File: config.mk
export PLATFORM = asap7
export DESIGN_NAME = counter_updown_scan
export DESIGN_NICKNAME = d
export VERILOG_FILES = /design/src/rtl/counter_updown_scan.sv
export SDC_FILE = /design/constraint.sdc
export NUM_CORES = 1
export LEC_CHECK = 0
export BUFFER_PORTS_ARGS = -buffer_cell BUFx4_ASAP7_75t_R
export CAP_MARGIN = 20
export CORE_AREA = 1 1 6.2 8.5
export CORNER = TC
export CTS_CLUSTER_SIZE = 28
export DETAILED_ROUTE_END_ITERATION = 12
export DIE_AREA = 0 0 7.2 9.5
export GPL_TIMING_DRIVEN = 0
export PLACE_DENSITY_LB_ADDON = 0.05
export SYNTH_ARGS = -nofsm -noshare
export SYNTH_HDL_FRONTEND = slang
export SYNTH_SLANG_ARGS = --single-unit
File: constraint.sdc
# times in ps, capacitances in fF
create_clock -name clk -period 308 [get_ports clk]
set_input_delay 46.2 -clock clk [delete_from_list [all_inputs] [get_ports clk]]
set_output_delay 46.2 -clock clk [all_outputs]
set_load 5 [all_outputs]
File: src/rtl/counter_updown_scan.sv
// Up/down counter with wrap or saturate at a programmable terminal value, parallel load,
// and a registered terminal-count pulse. The count register also serves as a scan segment.
module counter_updown_scan #(
  parameter int unsigned     WIDTH   = 8,
  parameter longint unsigned MAX_VAL = (64'd1 << WIDTH) - 64'd1
) (
  input  logic             clk,
  input  logic             reset_n,
  input  logic             scan_en,
  input  logic             scan_in,
  output logic             scan_out,
  input  logic             enable,
  input  logic             up_down,
  input  logic             load,
  input  logic [WIDTH-1:0] load_val,
  input  logic             sat_mode,
  output logic [WIDTH-1:0] count,
  output logic             tc,
  output logic             at_max,
  output logic             at_zero
);

  localparam logic [WIDTH-1:0] MAX_C = WIDTH'(MAX_VAL);

  logic [WIDTH-1:0] count_nxt;
  logic             tc_nxt;

  // Next-state selection: scan > load > step > hold
  always_comb begin
    count_nxt = count;
    tc_nxt    = 1'b0;
    if (scan_en) begin
      count_nxt = {count[WIDTH-2:0], scan_in};
    end else if (load) begin
      count_nxt = (load_val >= MAX_C) ? MAX_C : load_val;
    end else if (enable) begin
      if (up_down) begin
        // Out-of-range scanned values are treated as being at the top boundary
        if (count >= MAX_C) begin
          tc_nxt    = 1'b1;
          count_nxt = sat_mode ? MAX_C : '0;
        end else begin
          count_nxt = count + WIDTH'(1);
        end
      end else begin
        if (count == '0) begin
          tc_nxt    = 1'b1;
          count_nxt = sat_mode ? '0 : MAX_C;
        end else begin
          count_nxt = count - WIDTH'(1);
        end
      end
    end
  end

  // State register
  always_ff @(posedge clk or negedge reset_n) begin
    if (!reset_n) begin
      count <= '0;
      tc    <= 1'b0;
    end else begin
      count <= count_nxt;
      tc    <= tc_nxt;
    end
  end

  assign scan_out = count[WIDTH-1];
  assign at_max   = (count >= MAX_C);
  assign at_zero  = (count == '0);

endmodule

==> results of run 1 <==
-- area by class of cell --
class,instances,share of cell area [%]
multi-input combinational,84,49.0
sequential,9,17.6
timing repair buffer,26,13.7
tap,54,8.11
buffer,10,4.73
inverter,15,3.38
tie,9,2.03
clock buffer,4,1.50
-- state kept, by name (all words and copies together) (netlist names) --
name   flops
count      8
tc         1
-- path summary, 6_finish.rpt --
| path | slack (ps) | to |
|---|---|---|
| max | 8 | at_max |
| min | 4 | count[6] |
| max reg2reg | 30 | count[7] |
| min reg2reg | 94 | count[1] |
| max in group asynchronous | 288 | count[3] |
| min in group clk | 46 | count[0] |
-- cells by family after synthesis --
logic type             after synthesis  synth area share [%]
buffers and inverters               25                  10.8
flip-flops                           9                  23.4
other                                1                 0.301
XOR/XNOR                             5                  5.51
AO/OA/AOI/OAI                       48                  37.9
AND/OR/NAND/NOR                     31                  22.0
-- where the power goes --
group,switching (mW),total (mW),internal [mW],leakage (nW)
Sequential,0.00436,0.0389,0.0345,1.60
Clock,0.0115,0.0246,0.0131,0.273
Combinational,0.0462,0.0910,0.0447,11.9
-- synth_stat cells, types with 2 or more instances --
| cell | n |
|---|---|
| OA211x2 | 6 |
| AO222x2 | 2 |
| AND3x1 | 5 |
| AO21x1 | 15 |
| OA21x2 | 6 |
| OAI21x1 | 3 |
| DFFASRHQNx1 | 9 |
| OR3x1 | 8 |
| BUFx3 | 3 |
| AO221x1 | 4 |
| AO32x1 | 2 |
| NOR3x1 | 2 |
| OR4x1 | 2 |
| INVx1 | 15 |
| XNOR2x2 | 5 |
| AND2x2 | 5 |
| AOI211x1 | 2 |
| AOI21x1 | 7 |
| BUFx6f | 2 |
| OR2x2 | 2 |
| BUFx2 | 5 |
| NOR2x1 | 2 |
-- per-stage QoR --
step / cells / power, mW
after CTS: 211 / 0.156
after detailed placement: 207 / 0.131
after global routing: 211 / 0.160
after floorplan: 127 / 0.109
final: 211 / 0.154
after global placement: 207 / 0.131
-- routing by layer --
layer | part of all wire [%] | up-vias | GRT usage, % | wire, um
M2 | 36 | 695 | 13.4 | 123
M3 | 51 | 78 | 13.4 | 177
M7 | 0 | - | 0 | 0
M6 | 0 | 0 | 0 | 0
M5 | 4.9 | 0 | 3.14 | 17
M1 | - | 500 | - | -
M4 | 7.8 | 15 | 1.74 | 27
==> out/results.ini, run 1 <==
[setup_path]
crit_path_end_kind=output port
criticalPathCategory=reg2out
worst_r2r_startpoint=count[0]
cp_max_fo=9
startpoint=count[0]
crit_required_ps=262
crit_buf_inv=2
critPathArrivalTime_ps=253
worst-r2r-cell-count=6
cpMaxStageDelayCell=OR5x2
max_stage_delay_ps=70
critical_path.startpoint_type=flop
cp_top_family=simple AND/OR/NAND/NOR gates
crit_cells=4
crit_chain=BUFx6f -> OR5x2 -> NOR2x2 -> BUFx4

[global_route]
gr-total-overflow=0
grt_pass1_wl_um=567
grt_pass1_vias=1243
grt_max_degree=11
grt_usage_pct=6.54

[yosys]
yosysTopAreaCellShare_pct=23.4
synth_area_per_cell_sq_um=0.122
ys_async_sr_fraction_pct=100
yosysSeqAreaShare_pct=23.4
syn_area_sq_um=14.6
synth_top_flop_cell=DFFASRHQNx1
synth_cell_types=29
yosysTopAreaCell=DFFASRHQNx1
ys.warnings.count=1
synthCells=119
synth.area.top_cells=DFFASRHQNx1, AO21x1, AOI21x1, XNOR2x2, OA211x2
ys_seq_elements=9

[finish]
layout_commonest_cell=BUFx4
area_growth_pct=33.5
postLayoutCellArea_sq_um=19.4
nets=174
post-route-util_pct=51.9
regArea_sq_um=3.41
drive_gt1_share_pct=43.9
diodes=0
final_cell_mix=BUFx4, INVx1, AO21x1
multi_input_area_sq_um=9.52
n_fill_cell=227

[timing]
holdWs_ps=3.97
setup_tns_ps=0
period_needed_ps=300
rsz0062_at_grt=no
report.final.slew_viol_count=0
fmax_ghz=3.34
worstMarginPinSlew_ps=63.0
slew_headroom_pct=80.3
finalHoldViolCount=0
period_share_pct=97.2
fin_ws_ps=8.49
skew_ps=2.92
setup_viol=0

[clocking]
cts.sinks=9
clkLatencyLatePin_ps=39
ctsResizeCount=0
path_clk_slew_ps=18
cts_tree=built
cts_root_buf=BUFx2
post-cts-setup-buffer-count=0
hold_buffers=0
htree_levels=1
clock_path_buffers=2
cts_inserted_buffers=3

[route]
drtIter0Drc=32
vias=1288
vias_per_cell=6.10
antenna_left=0
avgRoutedWirePerCell_um=1.64
drc=0
wl_um=345
drt_pass1_iterations=3

[placement]
placed_area_sq_um=19.1
dp_hpwl_um=289
portBuffers=26
gp_congestion=0.488
place_ws_ps=32.2

[die]
die_width_um=7.20
dieArea_sq_um=68.4
fp.coreArea_sq_um=37.4
io_pins=28
fp.dieH_um=9.50
rows=27
initial_core_util_pct=38.9

[flow_run]
drv_cap=0

[run_status]
status=complete, no violations

[min_path]
min_path_type=in2async

[power_and_ir_drop]
power_leakage_nw=13.8
power_density_mw_per_mm2=7950
peakVddDrop_mv=2.72

Note: power is estimated with default switching activity, not from simulation.
==> run 2, diff against run 1 <==
==> constraint.sdc (replaced) <==
# times in ps, capacitances in fF
create_clock -name clk -period 285 [get_ports clk]
set_input_delay 42.75 -clock clk [delete_from_list [all_inputs] [get_ports clk]]
set_output_delay 42.75 -clock clk [all_outputs]
set_load 5 [all_outputs]
==> out/results.ini, run 2 (synthesized netlist as in run 1, its figures left out) <==
[clocking]
path_clk_slew_ps=18
clkLatencyLatePin_ps=39
cts_tree=built
clock_path_buffers=2
cts.sinks=9
cts_inserted_buffers=3
cts_root_buf=BUFx2
htree_levels=1

[power_and_ir_drop]
comb_power_share_pct=60.3
p_clk_share_pct=15.4
power_density_mw_per_mm2=8610
power_leakage_nw=14.8
peakVddDrop_mv=2.96
seq_power_share_pct=24.3
p_switching_uw=68.5
switching_share_pct=39.5
internal_power_uw=105

[die]
fp.coreArea_sq_um=37.4
die_width_um=7.20
rows=27
dieArea_sq_um=68.4
initial_core_util_pct=38.9
fp.dieH_um=9.50
io_pins=28

[setup_path]
cpMaxStageDelayCell=OR5x2
crit_path_end_kind=output port
crit_required_ps=242
max_stage_delay_ps=68
crit_chain=BUFx6f -> OR5x2 -> NOR2x2 -> BUFx4
criticalPathCategory=reg2out
critical_path.startpoint_type=flop
critPathArrivalTime_ps=238
cp_top_family=simple AND/OR/NAND/NOR gates
cp_max_fo=4
crit_buf_inv=2

[finish]
nets=182
postLayoutCellArea_sq_um=20.2
multi_input_area_sq_um=9.52
diodes=0
regArea_sq_um=3.41
area_growth_pct=38.6
regMostFlops=count
final_cell_mix=BUFx4, INVx1, AO21x1
layout_commonest_cell=BUFx4
drive_gt1_share_pct=46.7
reg_top3=count (8), tc (1)
largest_reg_flops=8
n_fill_cell=234

[route]
drtIter0Drc=25
antenna_left=0
vias=1284
wl_um=351
avgRoutedWirePerCell_um=1.60
drt_pass1_iterations=4
vias_per_cell=5.86
drc=0

[timing]
worstMarginPinSlew_ps=62.7
slew_headroom_pct=80.4
report.final.slew_viol_count=0
finalHoldViolCount=0
fmax_ghz=3.56
setup_viol=0
period_share_pct=98.5
holdWs_ps=16.0
period_needed_ps=281
rsz0062_at_grt=yes
skew_ps=2.86

[global_route]
grt_usage_pct=6.60
grt_pass1_vias=1247
use_m4_pct=1.74
grt_pass1_wl_um=572
grt_max_degree=11
use_m3_pct=13.3
grt_util_m2_pct=13.9
grt_busiest_layer=M2
gr-total-overflow=0

[run_status]
status=complete, no violations

[placement]
gp_congestion=0.488
placed_area_sq_um=19.1
portBuffers=26
dp_hpwl_um=289

[min_path]
min_path_type=in2async

[flow_run]
drv_cap=0

-- run 2: cell types whose count changed in the layout (fill, tap and decap cells not counted), sizes merged --
| cell | before | now |
|---|---|---|
| BUF | 40 | 48 |
-- run 2: power groups by stage --
| stage | logic (mW) | clock network [mW] | registers [mW] |
|---|---|---|---|
| floorplan | 0.0754 | 0 | 0.0421 |
| finish | 0.105 | 0.0268 | 0.0422 |
| CTS | 0.101 | 0.0272 | 0.0420 |
| detailed placement | 0.0989 | 0 | 0.0426 |
| global route | 0.109 | 0.0282 | 0.0425 |
| global placement | 0.0986 | 0 | 0.0426 |
-- run 2: worst reg2reg max path: cells and delay by family (launching register included) --
family | cells | stage delay, ps
and+or+nand+nor | 2 | 85
buffers and inverters | 2 | 46
AOI/OAI and AO/OA | 3 | 68
DFF | 1 | 61
-- run 2: final timing paths --
| path | start | endpoint | slack (ps) | depth (start not counted) |
|---|---|---|---|---|
| max reg2reg | count[3] | count[5] | 9 | 7 |
| min | reset_n | count[6] | 16 | 2 |
| min in group clk | scan_in | count[0] | 42 | 2 |
| min reg2reg | count[3] | count[4] | 93 | 4 |
| max in group asynchronous | reset_n | count[3] | 252 | 2 |
| max | count[3] | at_max | 4 | 4 |
-- run 2: per-layer routing --
| layer | routed length, um | vias to the layer above |
|---|---|---|
| M1 | - | 516 |
| M2 | 129 | 692 |
| M3 | 179 | 59 |
| M4 | 24 | 17 |
| M5 | 17 | 0 |
| M6 | 0 | 0 |
| M7 | 0 | - |
-- run 2: layout make-up --
class / count / area share, %
tap: 54 / 7.81
timing repair buffer: 34 / 16.6
clock buffer: 4 / 1.45
sequential: 9 / 16.9
buffer: 10 / 4.84
multi-input combinational: 84 / 47.2
inverter: 15 / 3.25
tie: 9 / 1.95
-- run 2: repair_timing --
| action | CTS | global route |
|---|---|---|
| pin swaps | 2 | 1 |
| setup buffers | 3 | 4 |
| endpoints found under the setup margin | 1 | 1 |
| hold endpoints to repair | 0 | 3 |
| hold buffers | 0 | 1 |
| resized for setup | 0 | 1 |
-- run 2: through the flow --
step                total power [mW]  utilization, %  setup TNS [ps]  setup slack, ps  std cells
finish                         0.174            53.9               0             4.40        219
global route                   0.180            53.9          -0.375           -0.375        219
CTS                            0.170            52.6               0             2.19        214
detailed placement             0.142            51.2               0             9.21        207
global placement               0.141            51.2               0             11.0        207
floorplan                      0.117               -               0             17.6        127
==> run 3, diff against run 2 <==
--- a/config.mk
+++ b/config.mk
@@ -5,15 +5,18 @@
 export SDC_FILE = /design/constraint.sdc
 export NUM_CORES = 1
 export LEC_CHECK = 0
+export ABC_AREA = 1
 export BUFFER_PORTS_ARGS = -buffer_cell BUFx4_ASAP7_75t_R
 export CAP_MARGIN = 20
-export CORE_AREA = 1 1 6.2 8.5
+export CORE_AREA = 1 1 6.7 9.2
 export CORNER = TC
 export CTS_CLUSTER_SIZE = 28
 export DETAILED_ROUTE_END_ITERATION = 12
-export DIE_AREA = 0 0 7.2 9.5
+export DIE_AREA = 0 0 7.7 10.2
 export GPL_TIMING_DRIVEN = 0
 export PLACE_DENSITY_LB_ADDON = 0.05
+export RECOVER_POWER = 50
+export SETUP_SLACK_MARGIN = 50.0
 export SYNTH_ARGS = -nofsm -noshare
 export SYNTH_HDL_FRONTEND = slang
 export SYNTH_SLANG_ARGS = --single-unit
==> out/results.ini, run 3 <==
[run_status]
status=complete, no violations

[power_and_ir_drop]
power_density_mw_per_mm2=8410
peakVddDrop_mv=3.82
power_leakage_nw=19.1

[clocking]
cts_inserted_buffers=3
clkLatencyLatePin_ps=38
cts_root_buf=BUFx2
path_clk_slew_ps=17
clock_path_buffers=2
htree_levels=1
cts.sinks=9
cts_tree=built

[setup_path]
worst_r2r_startpoint=count[0]
crit_required_ps=305
worst-r2r-cell-count=10
crit_path_end_kind=flop
criticalPathCategory=reg2reg
cp_max_fo=5
reg2reg_to=count[5]
critPathArrivalTime_ps=284
crit_chain=BUFx2 -> NOR2x2 -> NAND2x2 -> BUFx6f -> NOR2x1 -> XOR2x2 -> NOR2x1 -> OAI21x1 -> NAND2x1 -> AOI21x1
critical_path.startpoint_type=flop
cpMaxStageDelayCell=DFFASRHQNx1
crit_top_cell=NOR2x1
max_stage_delay_ps=55
reg2reg_slack_ps=21

[yosys]
ys.warnings.count=1
yosysTopAreaCell=DFFASRHQNx1
ys_async_sr_fraction_pct=100
yosysTopAreaCellShare_pct=19.5
ys_seq_elements=9
syn_area_sq_um=17.5
synth_commonest_cells=NAND2x1, INVx1, NOR2x1, AOI21x1, OAI21x1
synth_area_per_cell_sq_um=0.109
synth_most_common_cell=NAND2x1
yosysSeqAreaShare_pct=19.5
synth_top_flop_cell=DFFASRHQNx1
synthCells=160
synth_cell_types=22
synth.area.top_cells=DFFASRHQNx1, NAND2x1, AOI21x1, NOR2x1, OAI21x1

[placement]
place_ws_ps=9.53
gp_congestion=0.524
dp_cells=253
portBuffers=25
dp_hpwl_um=334

[route]
antenna_left=0
wl_m4_um=31
topRoutingLayerUsed=M5
m2_length_um=135
drc=0
wl_m3_um=232
avgRoutedWirePerCell_um=1.46
vias=1418
drt_pass1_iterations=2
drtIter0Drc=3
wl_um=407
vias_per_cell=5.10

[finish]
regMostFlops=count
reg_top3=count (8), tc (1)
finalNonFillerCells=278
layout_commonest_cell=NAND2x1
drive_gt1_share_pct=44.0
post-route-util_pct=53.7
area_growth_pct=41.3
diodes=0
nets=235
largest_reg_flops=8
final_cell_mix=NAND2x1, NOR2x1, BUFx3

[die]
rows=30
initial_core_util_pct=38.0
fp.coreArea_sq_um=45.9
die_width_um=7.70
io_pins=28
dieArea_sq_um=78.5
fp.dieH_um=10.2

[timing]
setup_viol=0
fmax_ghz=3.78
period_needed_ps=264
slew_headroom_pct=72.5
skew_ps=2.20
fin_ws_ps=20.8
worstMarginPinSlew_ps=88.0
setup_tns_ps=0
report.final.slew_viol_count=0
period_share_pct=92.7
holdWs_ps=15.2
rsz0062_at_grt=yes
finalHoldViolCount=0

[global_route]
grt_pass1_wl_um=650
grt_max_degree=11
gr-total-overflow=0
grt_usage_pct=6.63
grt_pass1_vias=1415

[min_path]
min_path_type=in2async

[flow_run]
drv_cap=0

[run 3: cell count changes in the layout (fill, tap and decap cells not counted), sizes merged, moves of 5 or more]
| cell | before | now |
|---|---|---|
| BUF | 48 | 59 |
| INV | 15 | 25 |
| OA211 | 6 | 1 |
| AOI21 | 7 | 16 |
| OR3 | 8 | 1 |
| XNOR2 | 5 | 0 |
| OAI21 | 3 | 15 |
| NOR2 | 3 | 25 |
| NAND2 | 1 | 30 |
[run 3: where the power goes]
group | switching [mW] | internal (mW)
Sequential | 0.00381 | 0.0374
Combinational | 0.0763 | 0.0634
Clock | 0.0122 | 0.0142
[run 3: per-stage QoR]
| stage | instance area (sq um) | total power, mW |
|---|---|---|
| 3_3_place_gp | 22.2 | 0.162 |
| 5_1_grt | 24.7 | 0.216 |
| 4_1_cts | 24.7 | 0.210 |
| 6_report | 24.7 | 0.207 |
| 2_1_floorplan | 17.9 | 0.137 |
| 3_5_place_dp | 22.2 | 0.162 |
[run 3: timing repair]
item,CTS,global route
pin swaps,10,2
endpoints found under the setup margin,15,16
hold buffers,0,1
setup buffers,19,1
hold endpoints to repair,0,4
resized for setup,16,7
cloned,0,0
[run 3: area by class of cell]
class                           count  area, sq um
Multi-Input combinational cell    116         12.0
Timing Repair Buffer               46         4.69
Buffer                              9        0.816
Tie cell                            9        0.394
Tap cell                           60         1.75
Inverter                           25         1.28
Sequential cell                     9         3.41
Clock buffer                        4        0.292
Fill cell                         316         21.3
[run 3: worst max-delay path by stage]
stage,from,depth (start not counted),slack (ps),end
global route,count[0],10,11,count[5]
floorplan,count[1],9,22,count[5]
global placement,count[1],9,10,count[5]
CTS,count[4],10,25,count[5]
detailed placement,count[1],9,10,count[5]
finish,count[0],10,21,count[5]
[run 3: critical path: cells and delay by family, from the launching register on]
kind / cells / cell delay, ps
compound gates: 2 / 29
xor+xnor: 1 / 34
buf+inv: 2 / 52
flops: 1 / 55
simple gates: 5 / 74
[run 3: layer usage]
metal  global-route usage, %  vias up
M7                         0        -
M6                         0        0
M5                     0.867        0
M4                      2.17       11
M3                      15.9       49
M2                      12.5      754
M1                         -      604
[run 3: cells by family (layout without fill, tap and decap cells)]
logic type	after synthesis	in the layout	share of synthesized area, %
buffers and inverters	34	84	11.9
flip-flops	9	9	19.5
other	1	9	0.251
AO/OA/AOI/OAI	50	50	30.9
AND/OR/NAND/NOR	62	62	33.8
XOR/XNOR	4	4	3.68
